==> src/rtl/fir_pkg.sv <==
// Shared widths, default coefficient set and FSM state type for the FIR MAC sequencer.
// No logic lives here.
// No handshake; pure definitions.
package fir_pkg;

    localparam int DATA_W = 13;
    localparam int COEF_W = 12;
    localparam int TAPS   = 19;
    localparam int HALF   = (TAPS - 1) / 2;

    // Unique coefficients c[0..HALF]; element 0 is the rightmost entry.
    localparam logic [HALF:0][COEF_W-1:0] DEFAULT_COEF = {
        12'd1533, 12'd943, 12'd0, 12'd3859, 12'd0,
        12'd78,   12'd0,   12'd4075, 12'd0, 12'd3
    };

    typedef enum logic [1:0] {
        IDLE,
        MAC,
        DONE
    } state_e;

endpackage

==> src/rtl/fir_mac_sequencer_if.sv <==
// Sample-in / result-out handshake bundle for the FIR MAC sequencer (optional coefficient
// write port under FIR_COEF_LOAD_EN).
// master = sample source and result consumer side; slave = the sequencer.
interface fir_mac_sequencer_if;

    logic                        in_valid;
    logic                        in_ready;
    logic [fir_pkg::DATA_W-1:0]  in_data;
    logic                        flush;
    logic                        out_valid;
    logic                        out_ready;
    logic [fir_pkg::DATA_W-1:0]  out_data;
    logic                        busy;
`ifdef FIR_COEF_LOAD_EN
    logic                        coef_we;
    logic [3:0]                  coef_addr;
    logic [fir_pkg::COEF_W-1:0]  coef_wdata;
`endif

    modport master (
        output in_valid, in_data, flush, out_ready,
`ifdef FIR_COEF_LOAD_EN
        output coef_we, coef_addr, coef_wdata,
`endif
        input  in_ready, out_valid, out_data, busy
    );

    modport slave (
        input  in_valid, in_data, flush, out_ready,
`ifdef FIR_COEF_LOAD_EN
        input  coef_we, coef_addr, coef_wdata,
`endif
        output in_ready, out_valid, out_data, busy
    );

endinterface

==> src/rtl/fir_pair_mac.sv <==
// One symmetric-pair step: pre-add, multiply by coefficient, accumulate (all mod 2^DATA_W).
// Latency: purely combinational.
// Backpressure: none; the caller registers acc_next.
module fir_pair_mac
    import fir_pkg::*;
(
    input  logic [DATA_W-1:0] a,
    input  logic [DATA_W-1:0] b,
    input  logic [COEF_W-1:0] coef,
    input  logic [DATA_W-1:0] acc_in,
    input  logic              center_sel,
    output logic [DATA_W-1:0] acc_next
);

    logic [DATA_W-1:0]        pre_sum;
    logic [DATA_W+COEF_W-1:0] prod_full;

    // Center tap has no partner sample, so it bypasses the pre-adder.
    always_comb begin
        pre_sum   = center_sel ? a : a + b;
        prod_full = {{DATA_W{1'b0}}, coef} * {{COEF_W{1'b0}}, pre_sum};
        acc_next  = acc_in + prod_full[DATA_W-1:0];
    end

endmodule

==> src/rtl/fir_mac_sequencer.sv <==
// 19-tap symmetric FIR computed with one pair-MAC over 10 cycles; FIR_COEF_LOAD_EN adds a coefficient file.
// Latency: sample accepted at E0, out_valid after E10; initiation interval 12 cycles.
// Backpressure: in_ready only in IDLE without flush; result held in DONE until out_ready.
module fir_mac_sequencer
    import fir_pkg::*;
(
    input  logic                 clock,
    input  logic                 reset,
    fir_mac_sequencer_if.slave   bus
);

    localparam logic [3:0] IDX_LAST = 4'(HALF);
    localparam logic [4:0] TAP_LAST = 5'(TAPS - 1);

    state_e              state_q;
    logic [3:0]          idx_q;
    logic [DATA_W-1:0]   acc_q;
    logic [DATA_W-1:0]   acc_d;
    logic                out_vld_q;
    logic [DATA_W-1:0]   out_dat_q;
    logic [DATA_W-1:0]   dline_q [TAPS];
    logic [COEF_W-1:0]   coef_cur;
    logic [4:0]          lo_idx;
    logic [4:0]          hi_idx;
    logic                accept;
    logic                idle;

    assign idle         = (state_q == IDLE);
    assign bus.in_ready = idle && !bus.flush;
    assign bus.busy     = !idle;
    assign accept       = bus.in_valid && bus.in_ready;
    assign bus.out_valid = out_vld_q;
    assign bus.out_data  = out_dat_q;

    assign lo_idx = {1'b0, idx_q};
    assign hi_idx = TAP_LAST - lo_idx;

`ifdef FIR_COEF_LOAD_EN
    logic [COEF_W-1:0] coef_q [HALF+1];

    // Coefficient file: writes land only while idle and only for valid addresses.
    always_ff @(posedge clock or posedge reset) begin
        if (reset) begin
            for (int k = 0; k <= HALF; k++) coef_q[k] <= DEFAULT_COEF[k];
        end else if (idle && bus.coef_we && (bus.coef_addr <= IDX_LAST)) begin
            coef_q[bus.coef_addr] <= bus.coef_wdata;
        end
    end

    assign coef_cur = coef_q[idx_q];
`else
    assign coef_cur = DEFAULT_COEF[idx_q];
`endif

    fir_pair_mac u_pair_mac (
        .a          (dline_q[lo_idx]),
        .b          (dline_q[hi_idx]),
        .coef       (coef_cur),
        .acc_in     (acc_q),
        .center_sel (idx_q == IDX_LAST),
        .acc_next   (acc_d)
    );

    // Delay line: flush clears it in IDLE (flush beats a sample), an accept shifts it in.
    always_ff @(posedge clock or posedge reset) begin
        if (reset) begin
            for (int k = 0; k < TAPS; k++) dline_q[k] <= '0;
        end else if (idle && bus.flush) begin
            for (int k = 0; k < TAPS; k++) dline_q[k] <= '0;
        end else if (accept) begin
            dline_q[0] <= bus.in_data;
            for (int k = 1; k < TAPS; k++) dline_q[k] <= dline_q[k-1];
        end
    end

    // Sequencer FSM: accept, ten accumulation steps, then hold the result until taken.
    always_ff @(posedge clock or posedge reset) begin
        if (reset) begin
            state_q   <= IDLE;
            idx_q     <= '0;
            acc_q     <= '0;
            out_vld_q <= 1'b0;
            out_dat_q <= '0;
        end else begin
            case (state_q)
                IDLE: begin
                    if (accept) begin
                        state_q <= MAC;
                        idx_q   <= '0;
                        acc_q   <= '0;
                    end
                end
                MAC: begin
                    acc_q <= acc_d;
                    if (idx_q == IDX_LAST) begin
                        out_dat_q <= acc_d;
                        out_vld_q <= 1'b1;
                        idx_q     <= '0;
                        state_q   <= DONE;
                    end else begin
                        idx_q <= idx_q + 4'd1;
                    end
                end
                DONE: begin
                    if (bus.out_ready) begin
                        out_vld_q <= 1'b0;
                        state_q   <= IDLE;
                    end
                end
                default: state_q <= IDLE;
            endcase
        end
    end

endmodule
==> src/flat_wrapper.sv <==
// flat-port wrapper written by rule: the top's interface ports become plain ports
module fir_mac_sequencer_flat import fir_pkg::*;
  (clock, reset, bus_in_valid, bus_in_data, bus_flush, bus_out_ready, bus_in_ready, bus_out_valid, bus_out_data, bus_busy);
  fir_mac_sequencer_if bus_i ();
  input  logic clock;
  input  logic reset;
  input wire logic [$bits(bus_i.in_valid)-1:0] bus_in_valid;
  input wire logic [$bits(bus_i.in_data)-1:0] bus_in_data;
  input wire logic [$bits(bus_i.flush)-1:0] bus_flush;
  input wire logic [$bits(bus_i.out_ready)-1:0] bus_out_ready;
  output wire logic [$bits(bus_i.in_ready)-1:0] bus_in_ready;
  output wire logic [$bits(bus_i.out_valid)-1:0] bus_out_valid;
  output wire logic [$bits(bus_i.out_data)-1:0] bus_out_data;
  output wire logic [$bits(bus_i.busy)-1:0] bus_busy;
  assign bus_i.in_valid = bus_in_valid;
  assign bus_i.in_data = bus_in_data;
  assign bus_i.flush = bus_flush;
  assign bus_i.out_ready = bus_out_ready;
  assign bus_in_ready = bus_i.in_ready;
  assign bus_out_valid = bus_i.out_valid;
  assign bus_out_data = bus_i.out_data;
  assign bus_busy = bus_i.busy;
  fir_mac_sequencer u_core (.clock(clock), .reset(reset), .bus(bus_i));
endmodule
==> config.mk <==
export PLATFORM = asap7
export DESIGN_NAME = fir_mac_sequencer_flat
export DESIGN_NICKNAME = d
export VERILOG_FILES = /design/src/rtl/fir_pkg.sv /design/src/rtl/fir_mac_sequencer_if.sv /design/src/rtl/fir_pair_mac.sv /design/src/rtl/fir_mac_sequencer.sv /design/src/flat_wrapper.sv
export SDC_FILE = /design/constraint.sdc
export NUM_CORES = 1
export LEC_CHECK = 0
export BUFFER_PORTS_ARGS = -buffer_cell BUFx2_ASAP7_75t_R
export CAP_MARGIN = 5
export CELL_PAD_IN_SITES_DETAIL_PLACEMENT = 1
export CELL_PAD_IN_SITES_GLOBAL_PLACEMENT = 2
export CORE_ASPECT_RATIO = 0.75
export CORE_MARGIN = 0.75
export CORE_UTILIZATION = 48
export CORNER = BC
export DETAILED_ROUTE_END_ITERATION = 7
export PLACE_DENSITY_LB_ADDON = 0.1
export SYNTH_ARGS = -nofsm -noshare
export SYNTH_HDL_FRONTEND = slang
export SYNTH_SLANG_ARGS = --single-unit
==> constraint.sdc <==
# times in ps, capacitances in fF
create_clock -name clock -period 1390 [get_ports clock]
set_input_delay 0 -clock clock [delete_from_list [all_inputs] [get_ports clock]]
set_output_delay 0 -clock clock [all_outputs]
set_load 2 [all_outputs]
==> results.sh <==
export IMPL_antenna_cells=0
export IMPL_postSynthRegisterBits=280
export IMPL_tns_ps=0
export IMPL_ys_top_cells_by_area="DFFASRHQNx1 36%, OAI22x1 13%, NAND2x1 5.8%"
export IMPL_clockBufferDepth=3
export IMPL_synth_top_cells_by_count="280 x DFFASRHQNx1, 255 x OAI22x1, 202 x INVx1, 196 x NAND2x1, 138 x OA211x2"
export IMPL_total_routed_wire_length_on_the_m2_layer_mm=3.205
export IMPL_worst_slew_pin_tran_ps=409.2
export IMPL_main_combinational_cell_family_by_area_after_synthesis="compound AO/OA/AOI/OAI gates"
export IMPL_gpl_final_weighted_congestion=0.5922
export IMPL_grt_start_max_net_pins=137
export IMPL_gate_count_after_technology_mapping=2057
export IMPL_io_pins=34
export IMPL_die_width_um=30.15
export IMPL_post_cts_repair_setup_buffers=0
export IMPL_wl_m3_mm=3.607
export IMPL_critPathRequiredTime_ps=1453
export IMPL_die_h_um=22.99
export IMPL_grt_pass1_wl_mm=11.51
export IMPL_dpl_hpwl_mm=5.138
export IMPL_dr_total_vias=21837
export IMPL_clockRootBuffer="BUFx8"
export IMPL_worst_path_max_delay_cell="OAI21x1"
export IMPL_cell_count_after_placement=2428
export IMPL_clkLatencyLatePin_ps=71
export IMPL_max_fo_critical_path=98
export IMPL_yosysTopAreaCell="DFFASRHQNx1"
export IMPL_hold_class="in2reg"
export IMPL_drcViolationCount=0
export IMPL_highest_cell_delay_on_the_worst_timing_path_ps=75
export IMPL_final_skew_ps=8.942
export IMPL_rows=79
export IMPL_syn_to_final_growth_pct=8.037
export IMPL_numClockSinks=280
export IMPL_cap_violations=0
export IMPL_grt_overflow_total=0
export IMPL_top_flip_flop_cell_by_instance_count_after_synthesis="DFFASRHQNx1"
export IMPL_drt_vias_per_instance=8.567
export IMPL_synth_adder_area_share=0.04445
export IMPL_layout_drive_gt1_share=0.2731
export IMPL_avgSynthCellArea_sq_um=0.1437
export IMPL_post_synth_top_count_cell="DFFASRHQNx1"
export IMPL_placement_io_buffers=33
export IMPL_synth_cell_type_count=48
export IMPL_first_iter_violations=651
export IMPL_slew_headroom=-0.2789
export IMPL_filler_cell_count=4012
export IMPL_synth_top_cell_area_share=0.3592
export IMPL_report_final_slew_viol_count=120
export IMPL_layout_cell_area_non_filler_sq_um=319.3
export IMPL_h_tree_depth=1
export IMPL_path_class="reg2reg"
export IMPL_drtPass1Iterations=4
export IMPL_post_layout_net_count=2417
export IMPL_layout_min_cycle_time_ps=1193
export IMPL_post_cts_resize_count=0
export IMPL_drt_antenna_violating_nets=0
export IMPL_seq_area_frac_synth=0.3592
export IMPL_yosys_warnings=1
export IMPL_async_reset_ff_frac=1.000
export IMPL_route_final_wire_length_mm=7.635
export IMPL_start_util=0.4841
export IMPL_setup_viol=0
export IMPL_cts_made_buffers=17
export IMPL_critical_path_top_cell_by_count="FAx1"
export IMPL_placedInstanceArea_sq_um=305.3
export IMPL_m4RoutedLength_um=748
export IMPL_instances_no_fill=2549
export IMPL_clk_pin_slew_worst_paths_ps=14
export IMPL_grt_use_total=0.1308
export IMPL_critical_path_startpoint_type="register"
export IMPL_design_die_area_sq_um=693.1
export IMPL_design_core_area_sq_um=610.5
export IMPL_signal_arrival_time_at_the_worst_endpoint_ps=1256
export IMPL_critPathCaptureType="register"
export IMPL_max_clock_freq_mhz=837.9
export IMPL_yosys_area_share_xor_xnor=0.03907
export IMPL_synth_compound_area_frac=0.3151
export IMPL_first_global_vias=19370
export IMPL_synth_simple_gate_area_share=0.1664
export IMPL_timing_hold_violations_final=0
export IMPL_route_detailed_wl_per_inst_um=2.995
export IMPL_syn_cell_area_sq_um=295.5
export IMPL_rsz0062_at_grt="false"
export IMPL_violations="slew limit"
export IMPL_layout_worst_path_cycle_share=0.8586
export IMPL_cts_tree="done"
export IMPL_outcome="complete, but fails checks"
[repair_timing]
| item | in CTS | in global routing |
|---|---|---|
| setup endpoints to repair | 0 | 0 |
| hold buffers | 93 | 0 |
| hold endpoints to repair | 72 | 0 |
[worst max-delay path, delay by kind of cell (launching register included)]
| kind | cells | cell delay, ps |
|---|---|---|
| adder cells (fa/ha/maj) | 12 | 343 |
| AO/OA/AOI/OAI | 9 | 278 |
| AND/OR/NAND/NOR | 9 | 256 |
| buffers and inverters | 6 | 93 |
| XOR/XNOR | 3 | 91 |
| flip-flops | 1 | 49 |
[layout by cell type (no fill, tap or decap), types with 14 or more instances in the layout]
| cell type | instances |
|---|---|
| OR4x1 | 18 |
| XNOR2x2 | 55 |
| AND3x1 | 24 |
| OR2x2 | 21 |
| NOR3x1 | 17 |
| NAND2x1 | 195 |
| AOI21x1 | 29 |
| OAI22x1 | 255 |
| OA21x2 | 68 |
| BUFx2 | 128 |
| OAI21x1 | 34 |
| BUFx16f | 15 |
| OR3x1 | 53 |
| XOR2x2 | 17 |
| AND2x2 | 106 |
| AND4x1 | 14 |
| AO221x1 | 20 |
| NOR2x1 | 67 |
| FAx1 | 56 |
| DFFASRHQNx1 | 280 |
| INVx1 | 200 |
| TIEHIx1 | 280 |
| OA211x2 | 138 |
| AO21x1 | 113 |
[state kept, by name (all words and copies together) (netlist names)]
signal	flops
u_core.bus.out_data	13
u_core.state_q	2
u_core.acc_q	13
u_core.dline_q	247
u_core.idx_q	4
u_core.bus.out_valid	1
[layer usage]
layer	GRT usage	vias up	part of all wire
M1	-	7479	-
M5	0.009308	2	0.0096
M6	0	0	0
M4	0.02941	60	0.098
M2	0.3538	13006	0.42
M3	0.2496	1290	0.47
M7	0	-	0
[cell families (layout without fill, tap and decap cells)]
kind of cell	count (synthesis)	in the layout
xor gates and xnor gates	72	72
DFF	280	280
adders and majority gates	69	69
other	1	280
and+or+nand+nor	534	534
buffers and inverters	367	382
AOI/OAI and AO/OA	734	734
[worst paths after layout]
check / start / end / slack (ps) / depth (start not counted)
worst max-delay path: u_core.idx_q[0] / u_core.bus.out_data[12] / 197 / 39
worst min-delay path: bus_flush / u_core.dline_q[225] / 6 / 3
worst max register to register: u_core.idx_q[0] / u_core.bus.out_data[12] / 197 / 39
worst min register to register: u_core.dline_q[135] / u_core.dline_q[122] / 38 / 1
max in group asynchronous: reset / u_core.dline_q[158] / 1219 / 8
min in group asynchronous: reset / u_core.dline_q[234] / 8 / 7
[through the flow]
| stage | hold WS [ps] | worst slack (ps) | utilization |
|---|---|---|---|
| finish | 5.665 | 196.5 | 0.5230 |
| global placement | 14.97 | 257.5 | 0.5002 |
| global route | 1.503 | 168.7 | 0.5230 |
| CTS | 0.3699 | 253.0 | 0.5225 |
| floorplan | 2.920 | 407.0 | - |
| detailed placement | 15.02 | 253.4 | 0.5002 |
[area by class of cell]
cell class	count	area (sq um)	area share
clock buffers	23	6.036	0.01891
clock inverters	4	0.7873	0.002466
inverters	204	8.996	0.02818
multi-input cells	1409	167.0	0.5232
flip-flops and latches	280	106.1	0.3324
well taps	198	5.774	0.01808
tie cells	280	12.25	0.03836
repair buffers	151	12.25	0.03836
Power is left out: the tool's default activity adds up to more than one toggle a clock period on the data nets, which glitch-free logic cannot reach.
